--- config.mk ---
export PLATFORM = asap7
export DESIGN_NAME = fifo_drain
export DESIGN_NICKNAME = d
export VERILOG_FILES = /design/src/rtl/fifo_drain.sv
export SDC_FILE = /design/constraint.sdc
export NUM_CORES = 1
export LEC_CHECK = 0
export BUFFER_PORTS_ARGS = -buffer_cell BUFx4_ASAP7_75t_R
export CORE_UTILIZATION = 40
export CORNER = TC
export CTS_CLUSTER_SIZE = 12
export DETAILED_ROUTE_END_ITERATION = 10
export PLACE_DENSITY = 0.7
export SETUP_SLACK_MARGIN = 2.0
export SYNTH_ARGS = -nofsm -noshare
export SYNTH_HDL_FRONTEND = slang
export SYNTH_SLANG_ARGS = --single-unit
--- constraint.sdc ---
# times in ps, capacitances in fF
create_clock -name clk -period 410 [get_ports clk]
set_clock_uncertainty 5 [all_clocks]
set_input_delay 82 -clock clk [delete_from_list [all_inputs] [get_ports clk]]
set_output_delay 82 -clock clk [all_outputs]
set_load 10 [all_outputs]
--- src/rtl/fifo_drain.sv ---
// fifo_drain
//   Read-side consumer for the synchronous Fifo block. It pops words through
//   the FIFO read interface, absorbs the memory read latency and presents the
//   words downstream as a valid/ready stream through a 2-entry output buffer.
//   A flush command discards the buffer and drains the FIFO.
//
// Parameters
//   WIDTH_BYTES : word width in bytes (must match the FIFO)
//   SHOWAHEAD   : 0 = read data valid the cycle after the pop request,
//                 1 = read data valid in the same cycle as the pop request
//
// Ports
//   clk                 : clock, all state changes on the rising edge
//   reset               : asynchronous active-low reset
//   fifo_empty_in       : FIFO empty flag
//   fifo_read_out       : FIFO pop request
//   fifo_read_data_in   : FIFO read data
//   out_valid_out       : head buffer entry valid
//   out_data_out        : head buffer entry
//   out_ready_in        : sink accepts the head word this cycle
//   flush_in            : one-cycle request to discard buffer and drain FIFO
//   flush_done_out      : one-cycle pulse when the flush completes
//   delivered_count_out : words accepted by the sink, wraps at 2^16
//   debugen_in          : enables the cycle trace (debug build only)
//
// Build option
//   FIFO_DRAIN_DEBUG_EN : when defined, adds a per-cycle trace gated by
//                         debugen_in and a buffer overflow check.

module fifo_drain #(
  parameter int WIDTH_BYTES = 4,
  parameter int SHOWAHEAD   = 0
) (
  input  logic                     clk,
  input  logic                     reset,
  input  logic                     fifo_empty_in,
  output logic                     fifo_read_out,
  input  logic [WIDTH_BYTES*8-1:0] fifo_read_data_in,
  output logic                     out_valid_out,
  output logic [WIDTH_BYTES*8-1:0] out_data_out,
  input  logic                     out_ready_in,
  input  logic                     flush_in,
  output logic                     flush_done_out,
  output logic [15:0]              delivered_count_out,
  input  logic                     debugen_in
);

  localparam int W = WIDTH_BYTES * 8;

  typedef enum logic {
    RUN   = 1'b0,
    FLUSH = 1'b1
  } state_t;

  state_t         state;
  state_t         state_next;
  logic [1:0]     occ;
  logic [1:0]     occ_next;
  logic           inflight;
  logic           inflight_next;
  logic [W-1:0]   entry0;
  logic [W-1:0]   entry1;
  logic [W-1:0]   entry0_next;
  logic [W-1:0]   entry1_next;
  logic           flush_done;
  logic           done_next;
  logic [15:0]    count;
  logic           pop;
  logic           capture;
  logic           read_req;
  logic [2:0]     space;
  logic [1:0]     slot;

  // Next-state, pop request and capture decisions. Free space counts the
  // word already requested but not yet returned, so the buffer can never be
  // over-subscribed; a pop this cycle frees a slot in time for a new request.
  always_comb begin
    state_next    = state;
    done_next     = 1'b0;
    read_req      = 1'b0;
    capture       = 1'b0;
    pop           = (state == RUN) && (occ != 2'd0) && out_ready_in;
    space         = 3'd2 - {1'b0, occ} - {2'b00, inflight} + {2'b00, pop};
    case (state)
      RUN: begin
        read_req = !fifo_empty_in && (space != 3'd0);
        capture  = (SHOWAHEAD != 0) ? read_req : inflight;
        if (flush_in) begin
          state_next = FLUSH;
        end
      end
      FLUSH: begin
        // Returned words are discarded; only wait for the FIFO to run dry
        // and for any outstanding read to come back.
        read_req = !fifo_empty_in;
        if (fifo_empty_in && !inflight) begin
          state_next = RUN;
          done_next  = 1'b1;
        end
      end
      default: begin
        state_next = RUN;
      end
    endcase
    inflight_next = (SHOWAHEAD != 0) ? 1'b0 : read_req;
  end

  // Output buffer update: shift on pop, then drop a captured word into the
  // first free slot after the shift. Entering FLUSH discards the buffer.
  always_comb begin
    entry0_next = entry0;
    entry1_next = entry1;
    slot        = occ - {1'b0, pop};
    if (pop) begin
      entry0_next = entry1;
    end
    if (capture) begin
      if (slot == 2'd0) begin
        entry0_next = fifo_read_data_in;
      end else begin
        entry1_next = fifo_read_data_in;
      end
    end
    occ_next = occ + {1'b0, capture} - {1'b0, pop};
    if ((state == RUN) && flush_in) begin
      occ_next = 2'd0;
    end
  end

  // State, buffer, flush-done pulse and delivered counter registers.
  always_ff @(posedge clk or negedge reset) begin
    if (!reset) begin
      state      <= RUN;
      occ        <= 2'd0;
      inflight   <= 1'b0;
      entry0     <= '0;
      entry1     <= '0;
      flush_done <= 1'b0;
      count      <= 16'd0;
    end else begin
      state      <= state_next;
      occ        <= occ_next;
      inflight   <= inflight_next;
      entry0     <= entry0_next;
      entry1     <= entry1_next;
      flush_done <= done_next;
      count      <= count + {15'd0, pop};
    end
  end

  // The pop request is gated by reset so the FIFO never advances while
  // this block is held in reset.
  assign fifo_read_out       = read_req && reset;
  assign out_valid_out       = (state == RUN) && (occ != 2'd0);
  assign out_data_out        = entry0;
  assign flush_done_out      = flush_done;
  assign delivered_count_out = count;

`ifdef FIFO_DRAIN_DEBUG_EN
  // Cycle trace and overflow guard for bring-up.
  always @(posedge clk) begin
    if (reset) begin
      if (debugen_in) begin
        $write("%m: state=%s occ=%0d inflight=%0b read=%0b pop=%0b data=0x%h\n",
               state.name(), occ, inflight, fifo_read_out, pop, out_data_out);
      end
      if (capture && (occ == 2'd2) && !pop) begin
        $display("%m: buffer overflow");
        $finish;
      end
    end
  end
`else
  logic unused_debugen;
  assign unused_debugen = debugen_in;
`endif

endmodule
* Yosys cells after proc, flatten, opt, wreduce, memory -nomap -nowiden
Index checks and enable logic that the tools add are counted.
** Storage, ports and cells
- Logic and storage cells :: 39
- Input port bits :: 38
- Output and inout bits :: 51
- Register bits after elaboration :: 85
** Operators by class
- Bitwise gates (word level) :: 2
- Multiplexer cells :: 11
- Reduce and logical (&&, ||, !) cells :: 12
- Add/sub/neg operators :: 7
** Operators by type and width (number)
- 2-to-1 mux 32 bit :: 3
- adder 16 x 1 -> 16 bit :: 1
- logical AND 1 bit :: 6
- 2-to-1 mux 1 bit :: 5
- one-hot mux 1 bit (2 select lines) :: 2
- subtractor 2 x 1 -> 2 bit :: 2
- adder 3 x 1 -> 3 bit :: 1
- nonzero test 3 bit :: 1
- subtractor 2 x 2 -> 3 bit (first input constant) :: 1
- subtractor 3 x 1 -> 3 bit :: 1
- adder 2 x 1 -> 2 bit :: 1
- zero test 1 bit :: 2
- zero test 2 bit :: 1
- 2-to-1 mux 2 bit :: 1
- inverter 1 bit :: 2
- AND reduction 2 bit :: 1
- nonzero test 2 bit :: 1

* Longest topological paths before layout
Gate-level depths: netlist (run 1).
- Depth after elaboration :: 8
- Gate-level depth with buffers :: 8

* Least setup slack after synthesis (run 1)
OpenSTA, ideal clock, no wires.
- Path type :: reg-to-output
- From :: register occ[1]
- To :: output port fifo_read_out
- Data required time :: 323.0 ps
- Path slack :: 21.2 ps
- Arrival :: 301.8 ps
- Stages on the path, launching flop included :: 9
- Cells stage by stage :: DFFASRHQNx1 -> BUFx3 -> NAND2x2 -> NAND2x2 -> BUFx4f -> FAx1 -> XNOR2x2 -> OR3x1 -> AND3x1
** Between the ends
- Cells in the longest elaborated chain, start to end :: 8
- Elaborated cells on any way between the ends :: 10
- Classes of those cells :: add/sub: 3; mux: 1; reduce/logical: 6
** Ends and longest elaborated chain
- from (decl) :: RTL line 57 : logic [1:0] occ;
- from (signal assigned) :: RTL line 142 : occ <= occ_next;
- branches (longest 3 deep; another with subtractor 2 x 2 -> 3 bit)
- adder 3 x 1 -> 3 bit * :: RTL line 83 : space = 3'd2 - {1'b0, occ} - {2'b00, inflight} + {2'b00, pop};
- nonzero test 3 bit * :: RTL line 86 : read_req = !fifo_empty_in && (space != 3'd0);
- logical AND 1 bit * :: RTL line 86
- one-hot mux 1 bit (2 select lines) * :: RTL line 84 : case (state)
- logical AND 1 bit * :: RTL line 153 : assign fifo_read_out = read_req && reset;
- to (decl) :: RTL line 37 : output logic fifo_read_out,
Every way passes the cells marked *.

* Worst setup path after layout (run 1)
- From :: register occ[0]
- To :: output port fifo_read_out
The elaborated chain is that of the path after synthesis.

==> results of run 1 <==
[what timing repair did]
| item | in CTS | in global routing |
|---|---|---|
| setup buffers | 1 | 2 |
| endpoints found under the setup margin | 1 | 1 |
| resized for setup | 2 | 0 |
| hold endpoints to repair | 0 | 0 |
| pin swaps | 1 | 1 |
[stage by stage]
| step | std cells | instance area (um^2) |
|---|---|---|
| after global placement | 640 | 76.0 |
| after detailed placement | 640 | 76.0 |
| after global routing | 659 | 78.0 |
| final | 659 | 78.0 |
| after CTS | 657 | 77.9 |
| after floorplan | 479 | 66.2 |
[cell usage after synthesis (2+ instances only)]
cell type | number | area [um^2]
OR5x1_ASAP7_75t_R | 2 | 0.233
OAI21x1_ASAP7_75t_R | 2 | 0.233
OR3x1_ASAP7_75t_R | 12 | 1.05
BUFx4f_ASAP7_75t_R | 4 | 0.467
NAND2x2_ASAP7_75t_R | 2 | 0.292
AND3x1_ASAP7_75t_R | 36 | 3.15
XNOR2x1_ASAP7_75t_R | 8 | 1.40
BUFx3_ASAP7_75t_R | 9 | 0.787
AND2x2_ASAP7_75t_R | 4 | 0.350
DFFASRHQNx1_ASAP7_75t_R | 85 | 32.2
NAND2x1_ASAP7_75t_R | 34 | 2.97
INVx1_ASAP7_75t_R | 54 | 2.36
BUFx2_ASAP7_75t_R | 10 | 0.729
BUFx6f_ASAP7_75t_R | 5 | 0.729
NOR2x1_ASAP7_75t_R | 3 | 0.262
XNOR2x2_ASAP7_75t_R | 8 | 1.28
AOI211x1_ASAP7_75t_R | 33 | 5.77
AOI21x1_ASAP7_75t_R | 2 | 0.233
OR2x2_ASAP7_75t_R | 2 | 0.175
AO21x1_ASAP7_75t_R | 34 | 2.97
OR4x1_ASAP7_75t_R | 6 | 0.612
OA21x2_ASAP7_75t_R | 34 | 3.47
[per-layer routing]
metal  wire (um)  GRT usage (%)  vias to the layer above
M7             0              0                        -
M6             0              0                        0
M5            67           3.74                        0
M4            86           2.04                       57
M3           575           14.1                      233
M2           459           15.6                     2404
M1             -              -                     1547
[flip-flops by register name, summed over array words and instances, names as in the netlist]
| signal | flops |
|---|---|
| state | 1 |
| inflight | 1 |
| occ | 2 |
| out_data_out | 32 |
| flush_done_out | 1 |
| entry1 | 32 |
| delivered_count_out | 16 |
[cell families (layout without fill, tap and decap cells)]
| group | count (synthesis) | after routing | share of synthesized area [%] |
|---|---|---|---|
| compound gates | 106 | 106 | 20.6 |
| xor+xnor | 16 | 16 | 4.29 |
| fa+ha+maj | 1 | 1 | 0.326 |
| buf+inv | 83 | 171 | 8.21 |
| flops | 85 | 85 | 51.5 |
| other cells | 1 | 85 | 0.0699 |
| simple gates | 103 | 103 | 15.0 |
[where the power goes]
part           leakage [uW]  switching, uW  internal (uW)
Clock               0.00209           82.5           69.2
Combinational        0.0347            415            290
Sequential           0.0153           79.6            396
[worst max-delay path: stages (launching register included)]
cell and delay [ps]:
DFFASRHQNx1_ASAP7_75t_R 80, NAND2x2_ASAP7_75t_R 24, NAND2x2_ASAP7_75t_R 13, FAx1_ASAP7_75t_R 24, XNOR2x2_ASAP7_75t_R 40, OR3x1_ASAP7_75t_R 33
AND3x1_ASAP7_75t_R 23, BUFx6f_ASAP7_75t_R 24
[layout make-up]
| type | count | share of cell area, % |
|---|---|---|
| clock inverter | 3 | 0.280 |
| tap | 92 | 3.44 |
| sequential | 85 | 41.3 |
| clock buffer | 13 | 1.94 |
| timing repair buffer | 100 | 13.0 |
| tie | 85 | 4.76 |
| multi-input combinational | 226 | 32.2 |
| inverter | 55 | 3.10 |
[cells in the final DEF (no fill, tap or decap), drive strengths merged, types with 3 or more instances in the layout]
cell       instances
AND2               5
AND3              36
AO21              34
AOI211            33
BUF              113
DFFASRHQN         85
INV               58
NAND2             36
NOR2               3
OA21              34
OR3               12
OR4                7
TIEHI             85
XNOR2             16
[final timing paths]
kind | slack [ps] | endpoint
min in group asynchronous | 48 | delivered_count_out[15]
worst min-delay path | 38 | out_data_out[28]
worst max-delay path | -3 | fifo_read_out
worst max register to register | 95 | delivered_count_out[7]
worst min register to register | 60 | delivered_count_out[10]
max in group asynchronous | 308 | out_data_out[3]
==> results.md, run 1 <==
* Die Y-Extent at 14.5 um
* Fraction of the yosys area taken by sequential cells at roughly half
* Maximum operating frequency at 2420 MHz
* Root Buffer: BUFx4_ASAP7_75t_R
* Layout area overhead at 24.8%
* Gate count after technology mapping at about 400
* Class of the tightest hold or removal check: input port to flip-flop
* Capturing element type of the critical path: primary output
* Boundary Pins at just under 90
* Total standard cell area after synthesis at 62.5 um^2
* Number of warning messages in the yosys log at 1
* Distinct cell type count of the synthesized netlist at 28
* Die footprint at 210 um^2
* Dominant register cell in the synthesized netlist: DFFASRHQNx1_ASAP7_75t_R
* Number of storage elements in the synthesis netlist at between 80 and 90
* Die Span X at 14.5 um
* Tmin final at 413 ps
* Fin. max-slew vios at 0
* Number of core rows at 46
* Post-DR wirelength/cell at 1.80 um
* Post-route DRC at 0
* Hold Path Depth at 2
* Remaining Overflow, GRT at 0
* Vias per cell at 6.44
* Max Root-Sink Buffers at 2
* Fill cell instance count of the final layout at 795
* Final core area utilization at 50.4%
* DP HPWL at 777 um
* Core area at 155 um^2
* Count of endpoints failing setup in the final report at 1
* Largest net degree at the start of global routing at 86
* Post-route worst setup slack at -3.50 ps
* Detail Route Antenna Nets at 0
* Depth of the worst register-to-register path at 6
* Final hold violation count at 0
* Leakage power of the design at about 0.052 uW
* Number of inserted diodes at 0
* Relative slew slack at 54.8%
* Data required, critical path at about 320 ps
* Total global routing track utilization at around 7.2%
* Number of detailed-route iterations in the first pass at 4
* Post-route clock period utilization at 101%
* Register Area at approximately 32 um^2
* Transition time of the tightest slew-check pin at 145 ps
* Unrepaired setup endpoints after global routing: yes
* Share of cells above drive strength 1 at 29.8%
* Max cap viols at 0
* First-pass GRT wire length at 1950 um
* Violated checks: negative setup slack
* Avg Cell Area, Syn at 0.158 um^2
* Port Buf Inserts at 87
* Post-placement setup slack at around 29 ps
* Share of flip-flops with an asynchronous set or reset at 100%
* Maximum resistive drop on vdd at 2.92 mV
* Hold buffer count at CTS at 0
* Worst slack on hold paths at 38.3 ps
* Vias in the first global route at 4108
* Final sum of negative setup slack at -3.50 ps
* PD cells at between 15000 and 20000 mW/mm^2
* Run status: complete, but fails checks
* Initial core utilization at 40.4%
* TritonCTS clock tree: done
* PnR Total Power at approximately 1300 uW
* Number of nets at the end of the flow at 601
* Worst EP arrival at around 330 ps
* Insertion delay of the later-clocked pin in the worst-skew pair at 65 ps
* Critical Path Source Type: flip-flop
* R2r startpoint: occ[0]
* Start point of the worst hold path: fifo_read_data_in[28]
* Routed wire length at 1190 um
* CP max FO at 4
* Initial DRC count at 134
* Detailed-route via count at 4241
* Launch point of the worst path: occ[0]
* Sinks on the clock net at 85
* Clock-pin slew on the worst setup and hold paths at approximately 25 ps
* Area of the multi-input gates at 25.1 um^2
* Routability congestion estimate from global placement at 0.531
* Max H-tree Level at 3
* CTS buffer count at 9
* Kind of critical path: flip-flop to primary output
(Power assumes the default switching activity.)
==> run 2: changes to the inputs <==
Settings changed: ABC_AREA set to 1, CAP_MARGIN set to 10.
==> results.md, run 2 <==
* Routed wire length at 1270 um (+7.0%)
* Number of core rows at 47 (+2.2%)
* Hold buffer count at CTS at 0 (unchanged)
* Leading cell type in the layout, fill and taps excluded: BUFx4_ASAP7_75t_R
* Area of the multi-input gates at 27.7 um^2 (+10%)
* Vias per cell at 6.17 (-4.1%)
* Dominant register cell in the synthesized netlist: DFFASRHQNx1_ASAP7_75t_R
* Total standard cell area after synthesis at 66.3 um^2 (+6.1%)
* Fraction of the yosys area taken by sequential cells at 48.6% (-2.9 points)
* Synth area leader: DFFASRHQNx1_ASAP7_75t_R
* Max H-tree Level at 3 (unchanged)
* Area share of the largest cell type after synthesis at 48.6% (-2.9 points)
* Detailed-route via count at 4612 (+8.7%)
* Total global routing track utilization at 7.27% (+0.044 points)
* Die Y-Extent at 14.9 um (+2.6%)
* Number of storage elements in the synthesis netlist at 85 (unchanged)
* Post-route clock period utilization at 101% (+0.14 points)
* First-pass GRT wire length at 2110 um (+8.1%)
* Ranking of synthesized cells by area: DFFASRHQNx1_ASAP7_75t_R, AND2x2_ASAP7_75t_R, INVx1_ASAP7_75t_R
* Count of endpoints failing setup in the final report at 1 (unchanged)
* Avg Cell Area, Syn at 0.139 um^2 (-12%)
* Capturing element type of the critical path: primary output
* Initial core utilization at 40.8% (+0.47 points)
* Die footprint at 221 um^2 (+5.2%)
* Number of nets at the end of the flow at 687 (+14%)
* Leakage power of the design at 0.0636 uW (+22%)
* Max cap viols at 0 (unchanged)
* Final hold violation count at 0 (unchanged)
* CTS buffer count at 9 (unchanged)
* Distinct cell type count of the synthesized netlist at 26 (-7.1%)
* Share of cells above drive strength 1 at 37.1% (+7.3 points)
* Gate count after technology mapping at 478 (+21%)
* Transition time of the tightest slew-check pin at 176 ps (+31.2 ps)
* Largest net degree at the start of global routing at 86 (unchanged)
* Sinks on the clock net at 85 (unchanged)
* Placed Instance Area at 80.4 um^2 (+5.8%)
* Total placed cells including tap cells at 727 (+14%)
* Post-route DRC at 0 (unchanged)
* Max Root-Sink Buffers at 2 (unchanged)
* Register Area at 32.2 um^2 (unchanged)
* Run status: complete, but fails checks
* Worst EP arrival at 327 ps (about the same)
* Share of flip-flops with an asynchronous set or reset at 100% (unchanged)
* CP max FO at 2 (-2)
* Remaining Overflow, GRT at 0 (unchanged)
* DP HPWL at 858 um (+10%)
* Vias in the first global route at 4557 (+11%)
* Fill cell instance count of the final layout at 838 (+5.4%)
* Core area at 162 um^2 (+4.8%)
* Die Span X at 14.9 um (+2.6%)
* Number of detailed-route iterations in the first pass at 3 (-1)
* Initial DRC count at 134 (unchanged)
* Unrepaired setup endpoints after global routing: yes
* Number of warning messages in the yosys log at 1 (unchanged)
* Maximum operating frequency at 2410 MHz (-0.14%)
* Class of the tightest hold or removal check: input port to async pin
* Relative slew slack at 45.0% (-9.7 points)
* Violated checks: negative setup slack
* Data required, critical path at 323 ps (about the same)
* PnR Total Power at 1370 uW (+3.0%)
* Final sum of negative setup slack at -4.09 ps (-0.594 ps)
* Commonest cells after routing, fill and taps aside: BUFx4_ASAP7_75t_R, INVx1_ASAP7_75t_R, DFFASRHQNx1_ASAP7_75t_R, TIEHIx1_ASAP7_75t_R, AND2x2_ASAP7_75t_R
* Post-route worst setup slack at -4.09 ps (-0.594 ps)
* Most common cell in the netlist: INVx1_ASAP7_75t_R
* Critical Path Source Type: flip-flop
* Clock-pin slew on the worst setup and hold paths at 27 ps (about the same)
* Insertion delay of the later-clocked pin in the worst-skew pair at 65 ps (about the same)
* Fin. max-slew vios at 0 (unchanged)
* Post-placement setup slack at 14.5 ps (-14.5 ps)
* Boundary Pins at 89 (unchanged)
* Detail Route Antenna Nets at 0 (unchanged)
* Port Buf Inserts at 87 (unchanged)
* Fin cells at 747 (+13%)
* Post-DR wirelength/cell at 1.70 um (-5.6%)
* Routability congestion estimate from global placement at 0.535 (+0.85%)
* Root Buffer: BUFx4_ASAP7_75t_R
* Number of inserted diodes at 0 (unchanged)
* Layout area overhead at 25.3%
* Cell area after layout at 83.1 um^2 (+6.5%)
* Commonest cells in the netlist: INVx1_ASAP7_75t_R, DFFASRHQNx1_ASAP7_75t_R, AND2x2_ASAP7_75t_R
* TritonCTS clock tree: done
* PD cells at 16500 mW/mm^2 (-3.3%)
* Maximum resistive drop on vdd at 3.06 mV (+4.8%)
* Tmin final at 414 ps (+0.594 ps)
* Kind of critical path: flip-flop to primary output
-- run 2: kinds of logic after synthesis --
kind of cell | after synthesis | synth area share [%]
buf+inv | 122 | 9.74
other cells | 1 | 0.0659
simple gates | 182 | 27.0
xor+xnor | 10 | 2.42
flops | 85 | 48.6
compound gates | 77 | 11.9
fa+ha+maj | 1 | 0.308
-- run 2: final cells by class --
cell class,instances,area share (%)
Inverter,96,5.12
Tap cell,94,3.30
Timing Repair Buffer,101,12.5
Multi-Input combinational cell,270,33.3
Tie cell,85,4.47
Sequential cell,85,38.8
Clock buffer,15,2.47
Clock inverter,1,0.0877
-- run 2: what timing repair did --
action / CTS / global route
pin swaps: 4 / 1
cloned: 0 / 0
setup endpoints to repair: 1 / 1
resized for setup: 2 / 2
setup buffers: 4 / 0
-- run 2: through the flow --
stage               utilization, %  hold WS, ps
floorplan                        -         55.8
global placement              49.5         64.1
detailed placement            49.5         64.5
CTS                           51.1         37.1
global route                  51.2         36.5
finish                        51.2         37.4
-- run 2: metal layers --
layer	part of all wire, %	track usage (%)	wire length [um]	up-vias
M1	-	-	-	1761
M2	37	15.4	471	2547
M3	50	14.9	640	235
M4	7.5	1.78	95	69
M5	5.0	3.34	63	0
M6	0	0	0	0
M7	0	0	0	-
-- run 2: final timing paths --
path,cells past startpoint,endpoint,slack [ps],from
hold / removal,2,delivered_count_out[11],37,reset
min in group clk,3,inflight,40,fifo_empty_in
hold reg to reg,2,entry1[28],64,entry1[28]
setup reg to reg,8,entry1[20],65,state
setup / recovery,8,fifo_read_out,-4,occ[0]
max in group asynchronous,2,entry1[5],304,reset
-- run 2: critical path, cell delays in order (launching register included) --
cell	delay, ps
DFFASRHQNx1_ASAP7_75t_R	66
AND2x4_ASAP7_75t_R	28
NOR2x2_ASAP7_75t_R	11
INVx2_ASAP7_75t_R	10
FAx1_ASAP7_75t_R	49
OR3x1_ASAP7_75t_R	31
OA21x2_ASAP7_75t_R	26
AND2x4_ASAP7_75t_R	20
BUFx12f_ASAP7_75t_R	19
-- run 2: report_power, final --
group	switching (uW)	total, uW	internal, uW	leakage, uW
logic	476	799	323	0.0468
clock network	82.3	178	95.3	0.00279
registers	35.4	395	359	0.0139
total	594	1370	777	0.0636
==> run 3: changes to the inputs <==
Settings changed: BUFFER_PORTS_ARGS -buffer_cell BUFx4_ASAP7_75t_R to -buffer_cell BUFx2_ASAP7_75t_R.
==> results.md, run 3 (synthesis results as in run 2) <==
* Root Buffer: BUFx4_ASAP7_75t_R
* Die Span X at 14.9 um (unchanged)
* Commonest cells after routing, fill and taps aside: INVx1_ASAP7_75t_R, DFFASRHQNx1_ASAP7_75t_R, TIEHIx1_ASAP7_75t_R, BUFx2_ASAP7_75t_R, AND2x2_ASAP7_75t_R
* Post-route DRC at 0 (unchanged)
* Area of the multi-input gates at 27.7 um^2 (unchanged)
* Post-route worst setup slack at -7.87 ps (-3.78 ps)
* Insertion delay of the later-clocked pin in the worst-skew pair at 66 ps (about the same)
* Unrepaired setup endpoints after global routing: yes
* Share of cells above drive strength 1 at 37.3% (+0.19 points)
* Sinks on the clock net at 85 (unchanged)
* Register Area at 32.2 um^2 (unchanged)
* Vias in the first global route at 4532 (-0.55%)
* Maximum resistive drop on vdd at 3.78 mV (+23%)
* Port Buf Inserts at 87 (unchanged)
* Number of detailed-route iterations in the first pass at 3 (unchanged)
* Detail Route Antenna Nets at 0 (unchanged)
* Run status: complete, but fails checks
* Top cell by count, worst path: AND2x4_ASAP7_75t_R
* DP HPWL at 857 um (-0.10%)
* Leading cell type in the layout, fill and taps excluded: INVx1_ASAP7_75t_R
* Hold buffer count at CTS at 0 (unchanged)
* Vias per cell at 6.12 (-0.81%)
* Violated checks: negative setup slack
* Max Root-Sink Buffers at 2 (unchanged)
* Data required, critical path at 323 ps (about the same)
* Largest net degree at the start of global routing at 86 (unchanged)
* Total global routing track utilization at 7.25% (-0.019 points)
* Fin cells at 749 (+0.27%)
* Routed wire length at 1280 um (+1.0%)
* Cell at the slowest stage of the critical path: DFFASRHQNx1_ASAP7_75t_R
* CP max FO at 3 (+1)
* Die Y-Extent at 14.9 um (unchanged)
* Register-to-register setup slack at 63 ps (-2 ps)
* Critical Path Source Type: flip-flop
* Layout area overhead at 21.6%
* Number of inserted diodes at 0 (unchanged)
* Remaining Overflow, GRT at 0 (unchanged)
* CTS buffer count at 9 (unchanged)
* Fill cell instance count of the final layout at 852 (+1.7%)
* Tmin final at 418 ps (+3.78 ps)
* Die footprint at 221 um^2 (unchanged)
* PD cells at 16500 mW/mm^2 (about the same)
* Number of nets at the end of the flow at 689 (+0.29%)
* Post-route clock period utilization at 102% (+0.92 points)
* Transition time of the tightest slew-check pin at 269 ps (+93.1 ps)
* Final hold violation count at 0 (unchanged)
* Leakage power of the design at 0.0583 uW (-8.3%)
* Worst slack on hold paths at 18.8 ps (-18.5 ps)
* Class of the tightest hold or removal check: input port to async pin
* Detailed-route via count at 4587 (-0.54%)
* Capturing element type of the critical path: primary output
* Max H-tree Level at 3 (unchanged)
* Maximum operating frequency at 2390 MHz (-0.90%)
* Kind of critical path: flip-flop to primary output
* Routability congestion estimate from global placement at 0.540 (+0.86%)
* Number of buffers and inverters on the critical path at 2 (unchanged)
* Initial DRC count at 147 (+9.7%)
* Fin. max-slew vios at 0 (unchanged)
* Final sum of negative setup slack at -7.87 ps (-3.78 ps)
* Count of endpoints failing setup in the final report at 1 (unchanged)
* Boundary Pins at 89 (unchanged)
* Clock-pin slew on the worst setup and hold paths at 27 ps (about the same)
* First-pass GRT wire length at 2090 um (-1.1%)
* Critical path cell sequence: AND2x4 > NOR2x2 > INVx2 > FAx1 > OR3x1 > OA21x2 > AND2x4 > BUFx12f
* Post-DR wirelength/cell at 1.71 um (+0.75%)
* Total placed cells including tap cells at 727 (unchanged)
* Max cap viols at 0 (unchanged)
* Core area at 162 um^2 (unchanged)
* Relative slew slack at 15.9% (-29 points)
* Worst path max stage delay at 67 ps (about the same)
* Delay-heaviest family, CP: simple AND/OR/NAND/NOR gates
* Worst EP arrival at 331 ps (+4 ps)
* TritonCTS clock tree: done
* Number of core rows at 47 (unchanged)
* Initial core utilization at 40.8% (unchanged)
-- run 3: area by class of cell --
type	count	area share, %
tie cells	85	4.61
repair buffers	103	10.0
clock buffers	14	2.26
inverters	96	5.28
well taps	94	3.40
flip-flops and latches	85	40.0
clock inverters	2	0.181
multi-input cells	270	34.3
-- run 3: per-stage QoR --
step | power (uW) | utilization, % | area, um^2 | setup slack [ps]
4_1_cts | 1330 | 49.4 | 80.3 | -20.9
3_3_place_gp | 1150 | 48.0 | 77.9 | 20.5
3_5_place_dp | 1160 | 48.0 | 77.9 | 21.5
5_1_grt | 1380 | 49.6 | 80.6 | -22.8
6_report | 1330 | 49.6 | 80.6 | -7.87
2_1_floorplan | 1060 | - | 70.0 | 40.0
-- run 3: per-layer routing --
layer,GRT usage (%),wire length [um],vias up
M1,-,-,1765
M7,0,0,-
M6,0,0,0
M2,15.4,480,2494
M3,14.8,632,263
M5,3.41,63,0
M4,1.85,107,65
-- run 3: final timing paths --
kind	endpoint	startpoint	cells after the start
setup / recovery	fifo_read_out	occ[0]	8
setup reg to reg	out_data_out[1]	state	8
hold reg to reg	entry1[2]	entry1[2]	2
hold / removal	delivered_count_out[12]	reset	2
min in group clk	inflight	fifo_empty_in	3
max in group asynchronous	out_data_out[3]	reset	2
-- run 3: repair_timing --
| item | CTS | global route |
|---|---|---|
| setup buffers | 2 | 4 |
| resized for setup | 5 | 0 |
| gates cloned | 0 | 0 |
| setup endpoints to repair | 1 | 1 |
| endpoints found under the hold margin | 0 | 0 |
| pin swaps | 4 | 2 |
-- run 3: report_power, final --
| group | leakage [uW] | internal (uW) | switching (uW) |
|---|---|---|---|
| sequential | 0.0139 | 359 | 36.3 |
| combinational | 0.0419 | 291 | 477 |
| clock | 0.00249 | 84.1 | 82.5 |
| total | 0.0583 | 734 | 596 |
